### config.mk
export PLATFORM = asap7
export DESIGN_NAME = fp_add_scheduler
export DESIGN_NICKNAME = d
export VERILOG_FILES = /design/src/rtl/fpu_pkg.sv /design/src/rtl/fp_tag_fifo.sv /design/src/rtl/fp_add_scheduler.sv
export SDC_FILE = /design/constraint.sdc
export NUM_CORES = 1
export LEC_CHECK = 0
export BUFFER_PORTS_ARGS = -buffer_cell BUFx2_ASAP7_75t_R
export CAP_MARGIN = 20
export CORE_MARGIN = 1
export CORE_UTILIZATION = 46
export CORNER = TC
export CTS_BUF_LIST = BUFx8_ASAP7_75t_R
export DETAILED_ROUTE_END_ITERATION = 8
export GPL_TIMING_DRIVEN = 1
export PLACE_DENSITY = 0.82
export RECOVER_POWER = 100
export SLEW_MARGIN = 20
export SYNTH_ARGS = -nofsm -noshare
export SYNTH_HDL_FRONTEND = slang
export SYNTH_SLANG_ARGS = --single-unit
### constraint.sdc
# times in ps, capacitances in fF
create_clock -name clk -period 321 [get_ports clk]
set_input_delay 32.1 -clock clk [delete_from_list [all_inputs] [get_ports clk]]
set_output_delay 32.1 -clock clk [all_outputs]
set_load 1 [all_outputs]
### src/rtl/fpu_pkg.sv
// Shared FPU definitions: adder status codes, single-precision field layout and width.
package fpu_pkg;

  localparam int FP_W = 32;

  typedef enum logic [1:0] {
    OK  = 2'b00,
    NAN = 2'b01,
    INF = 2'b10,
    NUL = 2'b11
  } states;

  typedef struct packed {
    logic       sign;
    logic [7:0] exponent;
    logic [22:0] mantissa;
  } float_point_num;

endpackage

### src/rtl/fp_tag_fifo.sv
// In-order tag FIFO holding the requester ID of every operand pair in flight in the adder.
module fp_tag_fifo #(
  parameter int W     = 2,
  parameter int DEPTH = 8
) (
  input  logic         clk,
  input  logic         rst,
  input  logic         push,
  input  logic [W-1:0] push_data,
  input  logic         pop,
  output logic [W-1:0] head,
  output logic         full,
  output logic         empty
);

  localparam int PTR_W = (DEPTH > 1) ? $clog2(DEPTH) : 1;
  localparam int CNT_W = $clog2(DEPTH + 1);

  logic [W-1:0]     mem [DEPTH];
  logic [PTR_W-1:0] wr_ptr;
  logic [PTR_W-1:0] rd_ptr;
  logic [CNT_W-1:0] count;
  logic             do_push;
  logic             do_pop;

  // A full FIFO refuses pushes even when popping, keeping full purely registered.
  assign full    = (count == CNT_W'(DEPTH));
  assign empty   = (count == '0);
  assign do_push = push && !full;
  assign do_pop  = pop && !empty;
  assign head    = mem[rd_ptr];

  always_ff @(posedge clk) begin
    if (!rst) begin
      wr_ptr <= '0;
      rd_ptr <= '0;
      count  <= '0;
    end else begin
      if (do_push)
        wr_ptr <= (wr_ptr == PTR_W'(DEPTH - 1)) ? '0 : wr_ptr + 1'b1;
      if (do_pop)
        rd_ptr <= (rd_ptr == PTR_W'(DEPTH - 1)) ? '0 : rd_ptr + 1'b1;
      if (do_push && !do_pop)
        count <= count + 1'b1;
      else if (!do_push && do_pop)
        count <= count - 1'b1;
    end
  end

  always_ff @(posedge clk) begin
    if (do_push)
      mem[wr_ptr] <= push_data;
  end

endmodule

### src/rtl/fp_add_scheduler.sv
// Round-robin front end sharing one pipelined FP adder among N_REQ requesters;
// results are steered back in issue order using the tag FIFO.
module fp_add_scheduler
  import fpu_pkg::*;
#(
  parameter int N_REQ     = 4,
  parameter int ID_W      = $clog2(N_REQ),
  parameter int TAG_DEPTH = 8
) (
  input  logic                        clk,
  input  logic                        rst,
  input  logic [N_REQ-1:0]            req_vld,
  input  logic [N_REQ-1:0][FP_W-1:0]  req_a,
  input  logic [N_REQ-1:0][FP_W-1:0]  req_b,
  output logic [N_REQ-1:0]            req_rdy,
  output logic [FP_W-1:0]             add_a,
  output logic [FP_W-1:0]             add_b,
  output logic                        add_vld,
  input  logic [FP_W-1:0]             add_result,
  input  logic [1:0]                  add_state,
  input  logic                        add_res_vld,
  output logic                        rsp_vld,
  output logic [ID_W-1:0]             rsp_id,
  output logic [FP_W-1:0]             rsp_result,
  output logic [1:0]                  rsp_state,
  output logic                        busy,
  output logic                        proto_err
);

  logic [ID_W-1:0] rr_ptr;
  logic [ID_W-1:0] grant_id;
  logic [ID_W-1:0] cand;
  logic            grant_found;
  logic            hs;
  logic            tag_full;
  logic            tag_empty;
  logic            tag_pop;
  logic [ID_W-1:0] tag_head;

  // Scan requesters starting at rr_ptr; first valid one wins.
  always_comb begin
    grant_found = 1'b0;
    grant_id    = rr_ptr;
    cand        = rr_ptr;
    for (int k = 0; k < N_REQ; k++) begin
      if (!grant_found && req_vld[cand]) begin
        grant_found = 1'b1;
        grant_id    = cand;
      end
      cand = (cand == ID_W'(N_REQ - 1)) ? '0 : cand + 1'b1;
    end
  end

  assign hs = grant_found && !tag_full && rst;

  always_comb begin
    req_rdy = '0;
    if (hs)
      req_rdy[grant_id] = 1'b1;
  end

  assign tag_pop = add_res_vld && !tag_empty;
  assign busy    = !tag_empty || add_vld;

  fp_tag_fifo #(
    .W     (ID_W),
    .DEPTH (TAG_DEPTH)
  ) u_tag_fifo (
    .clk       (clk),
    .rst       (rst),
    .push      (hs),
    .push_data (grant_id),
    .pop       (tag_pop),
    .head      (tag_head),
    .full      (tag_full),
    .empty     (tag_empty)
  );

  always_ff @(posedge clk) begin
    if (!rst) begin
      rr_ptr     <= '0;
      add_a      <= '0;
      add_b      <= '0;
      add_vld    <= 1'b0;
      rsp_vld    <= 1'b0;
      rsp_id     <= '0;
      rsp_result <= '0;
      rsp_state  <= OK;
      proto_err  <= 1'b0;
    end else begin
      add_vld <= hs;
      if (hs) begin
        add_a  <= req_a[grant_id];
        add_b  <= req_b[grant_id];
        rr_ptr <= (grant_id == ID_W'(N_REQ - 1)) ? '0 : grant_id + 1'b1;
      end
      rsp_vld <= tag_pop;
      if (tag_pop) begin
        rsp_id     <= tag_head;
        rsp_result <= add_result;
        rsp_state  <= add_state;
      end
      // A result with nothing outstanding means the adder and scheduler lost sync.
      if (add_res_vld && tag_empty)
        proto_err <= 1'b1;
    end
  end

endmodule
**Word level (Yosys, flattened, before mapping)**

Memory sizes are Yosys's and may differ from the RTL's. A register that Yosys moved wholly into a read port is not among the register bits.
Index checks and enable logic that the tools add are counted.

- Register bits after elaboration: 113
- Bits in latches: 0
- Bits in writable memories: 16
- Bits in read-only memories: 0
- Bits of input ports: 297
- Output and inout port bits: 108
- Word-level logic and storage cells: 88
- Memories: 1

- Add/subtract/negate cells: 8
- Multipliers: 0
- Divide/modulo/power cells: 0
- Order comparisons: 6
- Equal/unequal tests: 7
- Shift operators: 0
- Muxes and demuxes: 32
- Bitwise logic cells: 0
- Reduce and logical (&&, ||, !) cells: 23

Memories:

| name | words | width | read ports | clocked after Yosys merged registers in | write ports | RTL line | source |
|---|---|---|---|---|---|---|---|
| u_tag_fifo.mem | 8 | 2 | 1 | 1 | 1 | fp_tag_fifo.sv:19 | `logic [W-1:0] mem [DEPTH];` |

Operators by type and width:

| kind | number |
|---|---|
| 32-bit binary-select mux with 2-bit select | 2 |
| 32-bit 2-to-1 mux | 2 |
| 2-bit by 3-bit < comparator with 1-bit output, second input constant | 5 |
| 2-bit 2-to-1 mux | 7 |
| 1-bit logical AND | 12 |
| 4-bit 2-to-1 mux | 3 |
| 1-bit 2-to-1 mux | 11 |
| 2-bit by 1-bit adder with 2-bit output, second input constant | 4 |
| 1-bit binary-select mux with 2-bit select | 4 |
| 2-bit == test, second input constant | 4 |
| 1-bit logical NOT | 8 |
| 3-bit by 1-bit adder with 3-bit output, second input constant | 2 |
| 3-bit == test, second input constant | 2 |
| 3-bit 2-to-1 mux | 2 |
| 4-bit by 1-bit adder with 4-bit output, second input constant | 1 |
| 4-bit == test, second input constant | 1 |
| 4-bit logical NOT | 1 |
| 4-bit by 1-bit subtractor with 4-bit output, second input constant | 1 |
| 1-bit demux with 2-bit select | 1 |
| 2-bit by 1-bit greater-or-equal comparator with 1-bit output, second input constant | 1 |
| 2-bit nonzero test | 1 |
| 1-bit logical OR | 1 |

**Longest topological paths before layout**

Gate-level depths: netlist of run 1.

- Word-level depth: 19
- Depth in mapped cells: 12
- Depth with buffers taken out: 9

**By module**

Synthesis of run 1 repeated with hierarchy kept, for this count alone.

- Cell total of the unflattened synthesis: 1032
- Area total of the unflattened synthesis: 118.346 um^2

By module, submodules not included:

| module | times used | cells each | area each (um^2) | sequential area each (um^2) |
|---|---|---|---|---|
| fp_add_scheduler | 1 | 856 | 96.301 | 30.618 |
| fp_tag_fifo | 1 | 176 | 22.045 | 8.456 |

**Least setup slack after synthesis of run 1**

Ideal clock, no wire load.

- Path kind: register to register
- Start: register u_tag_fifo.count[1]
- End: register u_tag_fifo.count[2]
- Setup time: 19.5 ps
- Data arrival time: 343.8 ps
- Slack: -42.3 ps
- Cell stages (with the launch flop): 12
- Path buffers: 2
- Clock period less this slack: 363.3 ps
- Cells stage by stage: DFFHQNx1 -> AND3x1 -> AO221x1 -> INVx1 -> BUFx6f -> BUFx3 -> AND2x2 -> FAx1 -> INVx1 -> OR3x1 -> NAND2x1 -> AO21x1

- Longest elaborated chain between the ends: 8
- Elaborated cells between the ends (all ways): 18
- Those cells by class: add/sub: 2; eq/ne: 1; mux: 2; reduce/logical: 13

RTL lines:

| element | RTL line | source |
|---|---|---|
| start: declaration | fp_tag_fifo.sv:22 | `logic [CNT_W-1:0] count;` |
| start signal: assignment | fp_tag_fifo.sv:44 | `count <= count + 1'b1;` |
| start signal: assignment | fp_tag_fifo.sv:46 | `count <= count - 1'b1;` |
| 4-bit == test | fp_tag_fifo.sv:27 | `assign full = (count == CNT_W'(DEPTH));` |
| 1-bit logical NOT | fp_tag_fifo.sv:29, fp_add_scheduler.sv:54 |  |
| 1-bit logical AND (2 in a row) | fp_add_scheduler.sv:54 | `assign hs = grant_found && !tag_full && rst;` |
| 1-bit logical AND | fp_tag_fifo.sv:29 | `assign do_push = push && !full;` |
| 1-bit logical NOT | fp_tag_fifo.sv:45 | `else if (!do_push && do_pop)` |
| 1-bit logical AND | fp_tag_fifo.sv:45 |  |
| 2-bit nonzero test (no source line) | - |  |

Parallel ways exist; a longest one is shown, timed or not. The select of a mux whose other input is x is not followed.
A chain may end at the register's enable or synchronous reset.

**Worst setup path in the final report of run 1**

- Start: register rr_ptr[0]
- End: output req_rdy[2]

- Longest elaborated chain between the ends: 17
- Elaborated cells between the ends (all ways): 38
- Those cells by class: add/sub: 3; order compare: 2; eq/ne: 3; mux: 21; reduce/logical: 9

RTL lines:

| element | RTL line | source |
|---|---|---|
| start: declaration | fp_add_scheduler.sv:30 | `logic [ID_W-1:0] rr_ptr;` |
| start signal: assignment | fp_add_scheduler.sv:95 | `rr_ptr <= (grant_id == ID_W'(N_REQ - 1)) ? '0 : grant_id + 1'b1;` |
| branches (longest 16 deep; another with 2-bit by 3-bit < comparator with 1-bit output) | - |  |
| 4-bit 2-to-1 mux (*) | fp_add_scheduler.sv:58 | `if (hs)` |
| end: declaration | fp_add_scheduler.sv:15 | `output logic [N_REQ-1:0] req_rdy,` |

Every way passes the cells marked *. The select of a mux whose other input is x is not followed.

==> run metrics, run 1 <==
Core Area=between 200 and 300 um^2; Placer Congestion=roughly 0.6; Mapped Nets=roughly 1,200; RSZ-0062 raised after global routing=yes; fill count=1,280; 1st-pass router iterations=4; starting density of the core=46.6%; Die X=18.3 um; commonest non-fill, non-tap cells in the layout=BUFx2, AND2x2, DFFHQNx1, INVx1, AO221x1; vias in the first global route=10,100; final slew viol count=0; post-cts hold buffer count=0; fin area=157 um^2; Max transition margin=47.8%; initial drt markers=just over 500; die area=336 um^2; mean area per synthesized cell=0.130 um^2; final worst slack=-10.4 ps; first-pass GRT wire length=5500 um; global route total overflow=0; status=finished with violations; share of post-route cells with drive strength above 1=roughly 57%; Final setup viols=22; CTS tree=built; Synth area leader=DFFHQNx1; nets=approximately 1,600; Antenna Violating Nets Remaining=0; Hold Crit Depth=3; R2R depth=6; WL/cell=2.58 um; Core Rows=60; Worst Hold Class=input pin to register; leading cell type in the layout, fill and taps excluded=BUFx2; failing checks=negative setup slack; Clk Latency, worst-skew pair=63 ps; hold path endpoint=add_b[23]$_SDFFE_PN0P_; Crit Path Class=register to output pin; Pleak=128 nW; Area Overhead vs Synth=28.4%; setup TNS=-84.3 ps; Netlist cell types=26; worst slew pin tran=167 ps; Post-Place Cell Area=roughly 150 um^2; Startpoint Class=register; Longest Clk Path Bufs=2; GRT Overall Usage=12.8%; Reg-to-Reg Start=rr_ptr[0]$_SDFFE_PN0P_; via count=11,000; asr flop ratio synth=0%; die height=18.3 um; fmax=3.02 GHz; H-tree Lvls=4; Critical Path Sink Type=output pin; #FFs+latches synth=131; Main synth FF type=DFFHQNx1; worst hold slack=12.6 ps; CP required=289 ps; Seq/Total Area, Yosys=31.2%; flop2flop setup slack=-7 ps; Top Ports=between 400 and 500; Synth Cell Area=between 100 and 150 um^2; DRC=0; port bufs=between 400 and 500; top cells by area, synth=DFFHQNx1, AO221x1, AO31x2; Routed WL=3720 um; Clock Tree Root=BUFx8; HP Start=req_b[23]; arrival time at the worst endpoint=299 ps; Tcrit/Tclk final=103%; gate count after technology mapping=between 900 and 1,000; Yosys warning total=1; largest vdd supply drop=around 6.3 mV; Vias/cell=between 7 and 8; largest net degree at the start of global routing=116; area share of the largest cell type after synthesis=31.2%; PwrDens=~13,000 mW/mm^2; minimum clock period=approximately 330 ps; max_cap viols=0; post-DP HPWL=2670 um; CTS Buf Count=17; endpoints failing hold=0; Reg2Reg Capture Point=add_b[13]$_SDFFE_PN0P_; TritonCTS sink count=131; CP Max Fanout=5; Worst Skew=4.07 ps; Antenna Cells=0; Worst-path clk slew=20 ps
==> layout make-up <==
class	instances	area [um^2]	area share, %
clock inverter	15	1.36	0.862
sequential	131	38.2	24.3
multi-input combinational	583	70.9	45.0
inverter	129	5.69	3.61
timing repair buffer	447	34.8	22.1
tap	120	3.50	2.22
clock buffer	17	2.97	1.89
==> logic make-up (layout without fill, tap and decap cells) <==
| group | count (synthesis) | count (layout) | synth area share, % |
|---|---|---|---|
| xor gates and xnor gates | 6 | 6 | 0.785 |
| adders and majority gates | 1 | 1 | 0.167 |
| AOI/OAI and AO/OA | 273 | 273 | 34.8 |
| buffers and inverters | 230 | 608 | 11.2 |
| DFF | 131 | 131 | 31.2 |
| and+or+nand+nor | 303 | 303 | 21.9 |
==> state kept, by name (all words and copies together), names as in the netlist <==
| signal | cells |
|---|---|
| add_a | 32 |
| add_b | 32 |
| rsp_result | 32 |
| u_tag_fifo.mem | 16 |
| u_tag_fifo.count | 4 |
| u_tag_fifo.rd_ptr | 3 |
| u_tag_fifo.wr_ptr | 3 |
| rr_ptr | 2 |
| rsp_id | 2 |
| rsp_state | 2 |
| add_vld | 1 |
| proto_err | 1 |
| rsp_vld | 1 |
==> cells in the mapped netlist, types with 2 or more instances <==
cell,instances
AND4x1,6
AO31x2,65
INVx1,129
OR2x2,2
AO21x1,14
BUFx3,13
AND2x2,138
DFFHQNx1,131
OAI21x1,2
OR4x1,5
XNOR2x2,5
OR3x1,43
BUFx2,81
NAND2x1,25
AO221x1,129
OA21x2,14
AND3x1,72
BUFx6f,7
OA211x2,47
NOR2x1,10
==> power by group <==
| part | switching (mW) | internal (mW) | leakage [nW] |
|---|---|---|---|
| sequential | 0.0555 | 0.692 | 29.8 |
| combinational | 0.430 | 0.479 | 92.1 |
| clock | 0.219 | 0.203 | 5.67 |
==> critical path: stages (launching register included) <==
cell,delay (ps)
DFFHQNx1,69
NAND2x1,17
OA211x2,40
OAI21x1,29
BUFx10,32
AND3x1,27
BUFx3,20
==> routing by layer <==
layer	up-vias	routed length, um	part of all wire [%]	GRT usage (%)
M4	236	699	19	8.62
M1	4125	-	-	-
M2	5570	1190	32	27.3
M7	-	0	0	0
M5	2	267	7.2	5.59
M6	0	0	0	0
M3	1091	1570	42	22.2
==> through the flow <==
| step | setup WS [ps] | instances | power [mW] | utilization [%] |
|---|---|---|---|---|
| after global placement | 28.5 | 1389 | 1.63 | 57.2 |
| final | -10.4 | 1442 | 2.08 | 59.8 |
| after CTS | -11.7 | 1439 | 2.08 | 59.7 |
| after global routing | -20.5 | 1442 | 2.14 | 59.8 |
| after floorplan | -17.2 | 944 | 1.42 | - |
| after detailed placement | 23.0 | 1389 | 1.64 | 57.2 |
==> worst max path at each step <==
stage | cells after the start | slack [ps] | to | startpoint
after global routing | 6 | -21 | req_rdy[2] | rr_ptr[0]$_SDFFE_PN0P_
after floorplan | 11 | -17 | u_tag_fifo.count[2]$_SDFFE_PN0P_ | u_tag_fifo.count[0]$_SDFFE_PN0P_
after CTS | 6 | -12 | req_rdy[2] | rr_ptr[0]$_SDFFE_PN0P_
after detailed placement | 6 | 23 | add_b[15]$_SDFFE_PN0P_ | rr_ptr[0]$_SDFFE_PN0P_
final | 6 | -10 | req_rdy[2] | rr_ptr[0]$_SDFFE_PN0P_
after global placement | 6 | 29 | u_tag_fifo.mem[7][1]$_DFFE_PP_ | u_tag_fifo.count[2]$_SDFFE_PN0P_
==> what timing repair did <==
item / CTS / global route
resized for setup: 14 / 12
pin swaps: 2 / 8
gates cloned: 6 / 1
setup buffers: 12 / 2
setup endpoints to repair: 4 / 55
Note: power is estimated with default switching activity, not from simulation.
==> inputs of run 2 (changes only) <==
==> constraint.sdc (replaced) <==
# times in ps, capacitances in fF
create_clock -name clk -period 300 [get_ports clk]
set_input_delay 30 -clock clk [delete_from_list [all_inputs] [get_ports clk]]
set_output_delay 30 -clock clk [all_outputs]
set_load 1 [all_outputs]
==> run metrics, run 2 (synthesized netlist as in run 1, its figures left out) <==
Startpoint Class=register; status=finished with violations; dpl cells=1,393; via count=11,100; Longest Clk Path Bufs=2; Core Rows=60; worst slew pin tran=149 ps; final worst slack=-18.4 ps; 1st-pass router iterations=5; failing checks=negative setup slack; commonest non-fill, non-tap cells in the layout=BUFx2, AND2x2, DFFHQNx1, INVx1, AO221x1; arrival time at the worst endpoint=288 ps; Critical Path Sink Type=output pin; Antenna Cells=0; Top Registers=add_a: 32 flops, add_b: 32 flops, rsp_result: 32 flops; Vias/cell=7.64; TritonCTS sink count=~130; DRC=0; Worst Skew=4.52 ps; PwrDens=~14,000 mW/mm^2; Final Power=2.25 mW; final slew viol count=0; Routed WL=around 3800 um; Pleak=about 130 nW; Area Overhead vs Synth=29.9%; Tcrit/Tclk final=106%; nets=between 1,500 and 2,000; share of post-route cells with drive strength above 1=57.4%; fmax=3.14 GHz; RSZ-0062 raised after global routing=yes; CP required=270 ps; Top Ports=between 400 and 500; Clock Tree Root=BUFx8; post-DP HPWL=2680 um; Placer Congestion=0.588; Worst Hold Class=input pin to register; die area=336 um^2; CTS tree=built; Core Area=between 200 and 300 um^2; initial drt markers=475; Max transition margin=53.5%; die height=between 15 and 20 um; fill count=roughly 1,300; GRT Overall Usage=about an eighth; starting density of the core=46.6%; pre-CTS WS=a little under 10 ps; largest vdd supply drop=around 8.5 mV; first-pass GRT wire length=5560 um; global route total overflow=0; Die X=18.3 um; Final Util=60.5%; CTS Buf Count=17; post-cts hold buffer count=0; area of the multi-input gates=approximately 71 um^2; H-tree Lvls=4; minimum clock period=318 ps; worst hold slack=10.6 ps; CP Max Fanout=4; WL/cell=2.59 um; vias in the first global route=10,100; Final setup viols=44; max_cap viols=0; Clk Latency, worst-skew pair=63 ps; Worst-path clk slew=between 15 and 20 ps; endpoints failing hold=0; FF+latch area=38.2 um^2; port bufs=~400; largest net degree at the start of global routing=about 120; Final Non-Filler Cells=between 1,000 and 1,500; Crit Path Class=register to output pin; leading cell type in the layout, fill and taps excluded=BUFx2; Antenna Violating Nets Remaining=0
run 2: worst paths after layout:
check                                       from                        endpoint  slack [ps]  cells after the start
setup / recovery          rr_ptr[0]$_SDFFE_PN0P_                      req_rdy[0]         -18                      6
hold / removal                       add_res_vld          proto_err$_SDFFE_PN0P_          11                      3
setup reg to reg          rr_ptr[1]$_SDFFE_PN0P_          add_b[21]$_SDFFE_PN0P_          -9                      7
hold reg to reg   u_tag_fifo.mem[5][0]$_DFFE_PP_  u_tag_fifo.mem[5][0]$_DFFE_PP_          65                      2
run 2: per-stage QoR:
stage / TNS [ps] / area (um^2)
finish: -238 / 159
global route: -578 / 159
CTS: -54.8 / 158
detailed placement: 0 / 151
global placement: 0 / 151
floorplan: -44.0 / 123
run 2: routing by layer:
layer	up-vias	global-route usage (%)	wire length (um)
M7	-	0	2
M6	2	0	0
M5	2	6.16	273
M4	237	8.78	720
M3	1122	22.9	1610
M2	5607	26.9	1170
M1	4156	-	-
run 2: worst max-delay path, cell delays in order, from the launching register on:
cell and delay, ps:
DFFHQNx1 64, BUFx3 26, AOI221x1 27, OAI21x1 32, BUFx12 32, AND3x1 23
BUFx3 17
run 2: where the power goes:
group | switching [mW] | internal, mW
logic | 0.476 | 0.533
registers | 0.0486 | 0.741
clock network | 0.218 | 0.233
run 2: repair_timing:
action / CTS / global route
setup endpoints to repair: 5 / 70
setup buffers: 19 / 6
pin swaps: 5 / 5
gates cloned: 7 / 1
gates resized for setup: 22 / 17
run 2: area by class of cell:
type | instances | share of cell area [%]
clock buffer | 19 | 2.09
timing repair buffer | 463 | 22.9
clock inverter | 12 | 0.641
sequential | 131 | 24.0
multi-input combinational | 583 | 44.6
inverter | 129 | 3.56
tap | 120 | 2.20
==> inputs of run 3 (changes only) <==
--- a/config.mk
+++ b/config.mk
@@ -8,12 +8,12 @@
 export BUFFER_PORTS_ARGS = -buffer_cell BUFx2_ASAP7_75t_R
 export CAP_MARGIN = 20
 export CORE_MARGIN = 1
-export CORE_UTILIZATION = 46
+export CORE_UTILIZATION = 49
 export CORNER = TC
 export CTS_BUF_LIST = BUFx8_ASAP7_75t_R
 export DETAILED_ROUTE_END_ITERATION = 8
 export GPL_TIMING_DRIVEN = 1
-export PLACE_DENSITY = 0.82
+export PLACE_DENSITY = 0.83
 export RECOVER_POWER = 100
 export SLEW_MARGIN = 20
 export SYNTH_ARGS = -nofsm -noshare
==> constraint.sdc (replaced) <==
# times in ps, capacitances in fF
create_clock -name clk -period 410 [get_ports clk]
set_input_delay 41 -clock clk [delete_from_list [all_inputs] [get_ports clk]]
set_output_delay 41 -clock clk [all_outputs]
set_load 1 [all_outputs]
==> run metrics, run 3 (synthesized netlist as in run 1, its figures left out) <==
status=finished clean; minimum clock period=roughly 390 ps; Antenna Violating Nets Remaining=0; initial drt markers=between 400 and 500; PwrDens=10,200 mW/mm^2; Max transition margin=12.5%; Top Registers=add_a: 32 flops, add_b: 32 flops, rsp_result: 32 flops; area of the multi-input gates=70.7 um^2; Clock Tree Root=BUFx8; R2R depth=6; Top Ports=roughly 410; DRC=0; worst hold slack=23.6 ps; fill count=1,240; CP endpoint=u_tag_fifo.count[2]$_SDFFE_PN0P_; Core Area=247 um^2; starting density of the core=about half; TritonCTS sink count=131; Pleak=121 nW; Reg-to-Reg Start=u_tag_fifo.count[1]$_SDFFE_PN0P_; Clk Latency, worst-skew pair=62 ps; share of post-route cells with drive strength above 1=55.8%; setup TNS=0 ps; fmax=2.53 GHz; die area=317 um^2; arrival time at the worst endpoint=445 ps; global route total overflow=0; GRT Overall Usage=12.6%; largest net degree at the start of global routing=136; Final Util=62.1%; CP Max Fanout=74; WL/cell=2.43 um; first-pass GRT wire length=between 5000 and 6000 um; Longest Clk Path Bufs=2; largest vdd supply drop=between 4 and 5 mV; Final Power=1.57 mW; nets=~1,600; 1st-pass router iterations=5; RSZ-0062 raised after global routing=no; H-tree Lvls=4; worst slew pin tran=280 ps; Core Rows=58; Routed WL=3430 um; Final setup viols=0; leading cell type in the layout, fill and taps excluded=BUFx2; post-cts hold buffer count=0; CTS tree=built; Crit Path Class=register to register; FF+latch area=38.2 um^2; max_cap viols=0; final slew viol count=0; Placer Congestion=0.579; endpoints failing hold=0; Reg2Reg Capture Point=u_tag_fifo.count[2]$_SDFFE_PN0P_; CTS resizes=0; CP required=460 ps; die height=17.8 um; Worst Hold Class=input pin to register; vias in the first global route=roughly 9,900; flop2flop setup slack=15 ps; Antenna Cells=0; CTS Buf Count=17; Worst Skew=4.17 ps; Setup Buffers After CTS=0; Critical Path Sink Type=register; Tcrit/Tclk final=between 90% and 100%; Worst-path clk slew=18 ps; commonest non-fill, non-tap cells in the layout=BUFx2, AND2x2, INVx1, DFFHQNx1, AO221x1; Die X=17.8 um; Worst Setup SP=u_tag_fifo.count[1]$_SDFFE_PN0P_; Vias/cell=7.56; Area Overhead vs Synth=25.1%; port bufs=404; via count=10,700; Startpoint Class=register; post-DP HPWL=2540 um
[run 3: cell count changes in the layout (fill, tap and decap cells not counted), moves of 4 or more]
cell / previous run / this run
AND2x4: 4 / 0
BUFx10: 4 / 0
BUFx4: 4 / 0
BUFx2: 413 / 407
AND2x2: 134 / 138
BUFx3: 26 / 6
[run 3: report_power, final]
part           leakage, nW  internal [mW]  switching, mW
sequential            29.8          0.543         0.0480
clock                 5.38          0.166          0.151
combinational         86.2          0.347          0.315
total                  121           1.06          0.513
[run 3: stage by stage]
stage,cells,cell area [um^2],setup WS (ps)
6_report,1410,153,15.1
2_1_floorplan,944,123,46.7
3_5_place_dp,1379,149,88.3
3_3_place_gp,1379,149,90.5
5_1_grt,1410,153,5.62
4_1_cts,1410,153,19.0
[run 3: critical path, cell delays in order (launching register included)]
cell      delay [ps]
DFFHQNx1          75
AND3x1            38
AO221x2           36
BUFx2            126
OR3x1             46
AND4x1            32
AO21x1            17
[run 3: layout make-up]
type	count	share of cell area [%]
multi-input combinational	583	46.1
inverter	129	3.70
clock inverter	12	0.542
timing repair buffer	420	20.4
tap	116	2.21
sequential	131	24.9
clock buffer	19	2.17
[run 3: how the worst min path moves through the flow]
stage / from / end / slack (ps) / cells after the start
after floorplan: u_tag_fifo.mem[3][0]$_DFFE_PP_ / u_tag_fifo.mem[3][0]$_DFFE_PP_ / 63 / 2
after global placement: u_tag_fifo.mem[1][0]$_DFFE_PP_ / u_tag_fifo.mem[1][0]$_DFFE_PP_ / 66 / 2
after detailed placement: u_tag_fifo.mem[3][1]$_DFFE_PP_ / u_tag_fifo.mem[3][1]$_DFFE_PP_ / 66 / 2
after CTS: req_a[14] / add_a[14]$_SDFFE_PN0P_ / 22 / 3
after global routing: req_a[14] / add_a[14]$_SDFFE_PN0P_ / 20 / 3
final: req_a[14] / add_a[14]$_SDFFE_PN0P_ / 24 / 3
[run 3: routing by layer]
metal	track usage (%)	routed length (um)	up-vias
M4	9.37	667	256
M2	26.0	1090	5332
M1	-	-	4070
M6	0	0	0
M5	5.70	258	2
M7	0	0	-
M3	21.6	1420	998
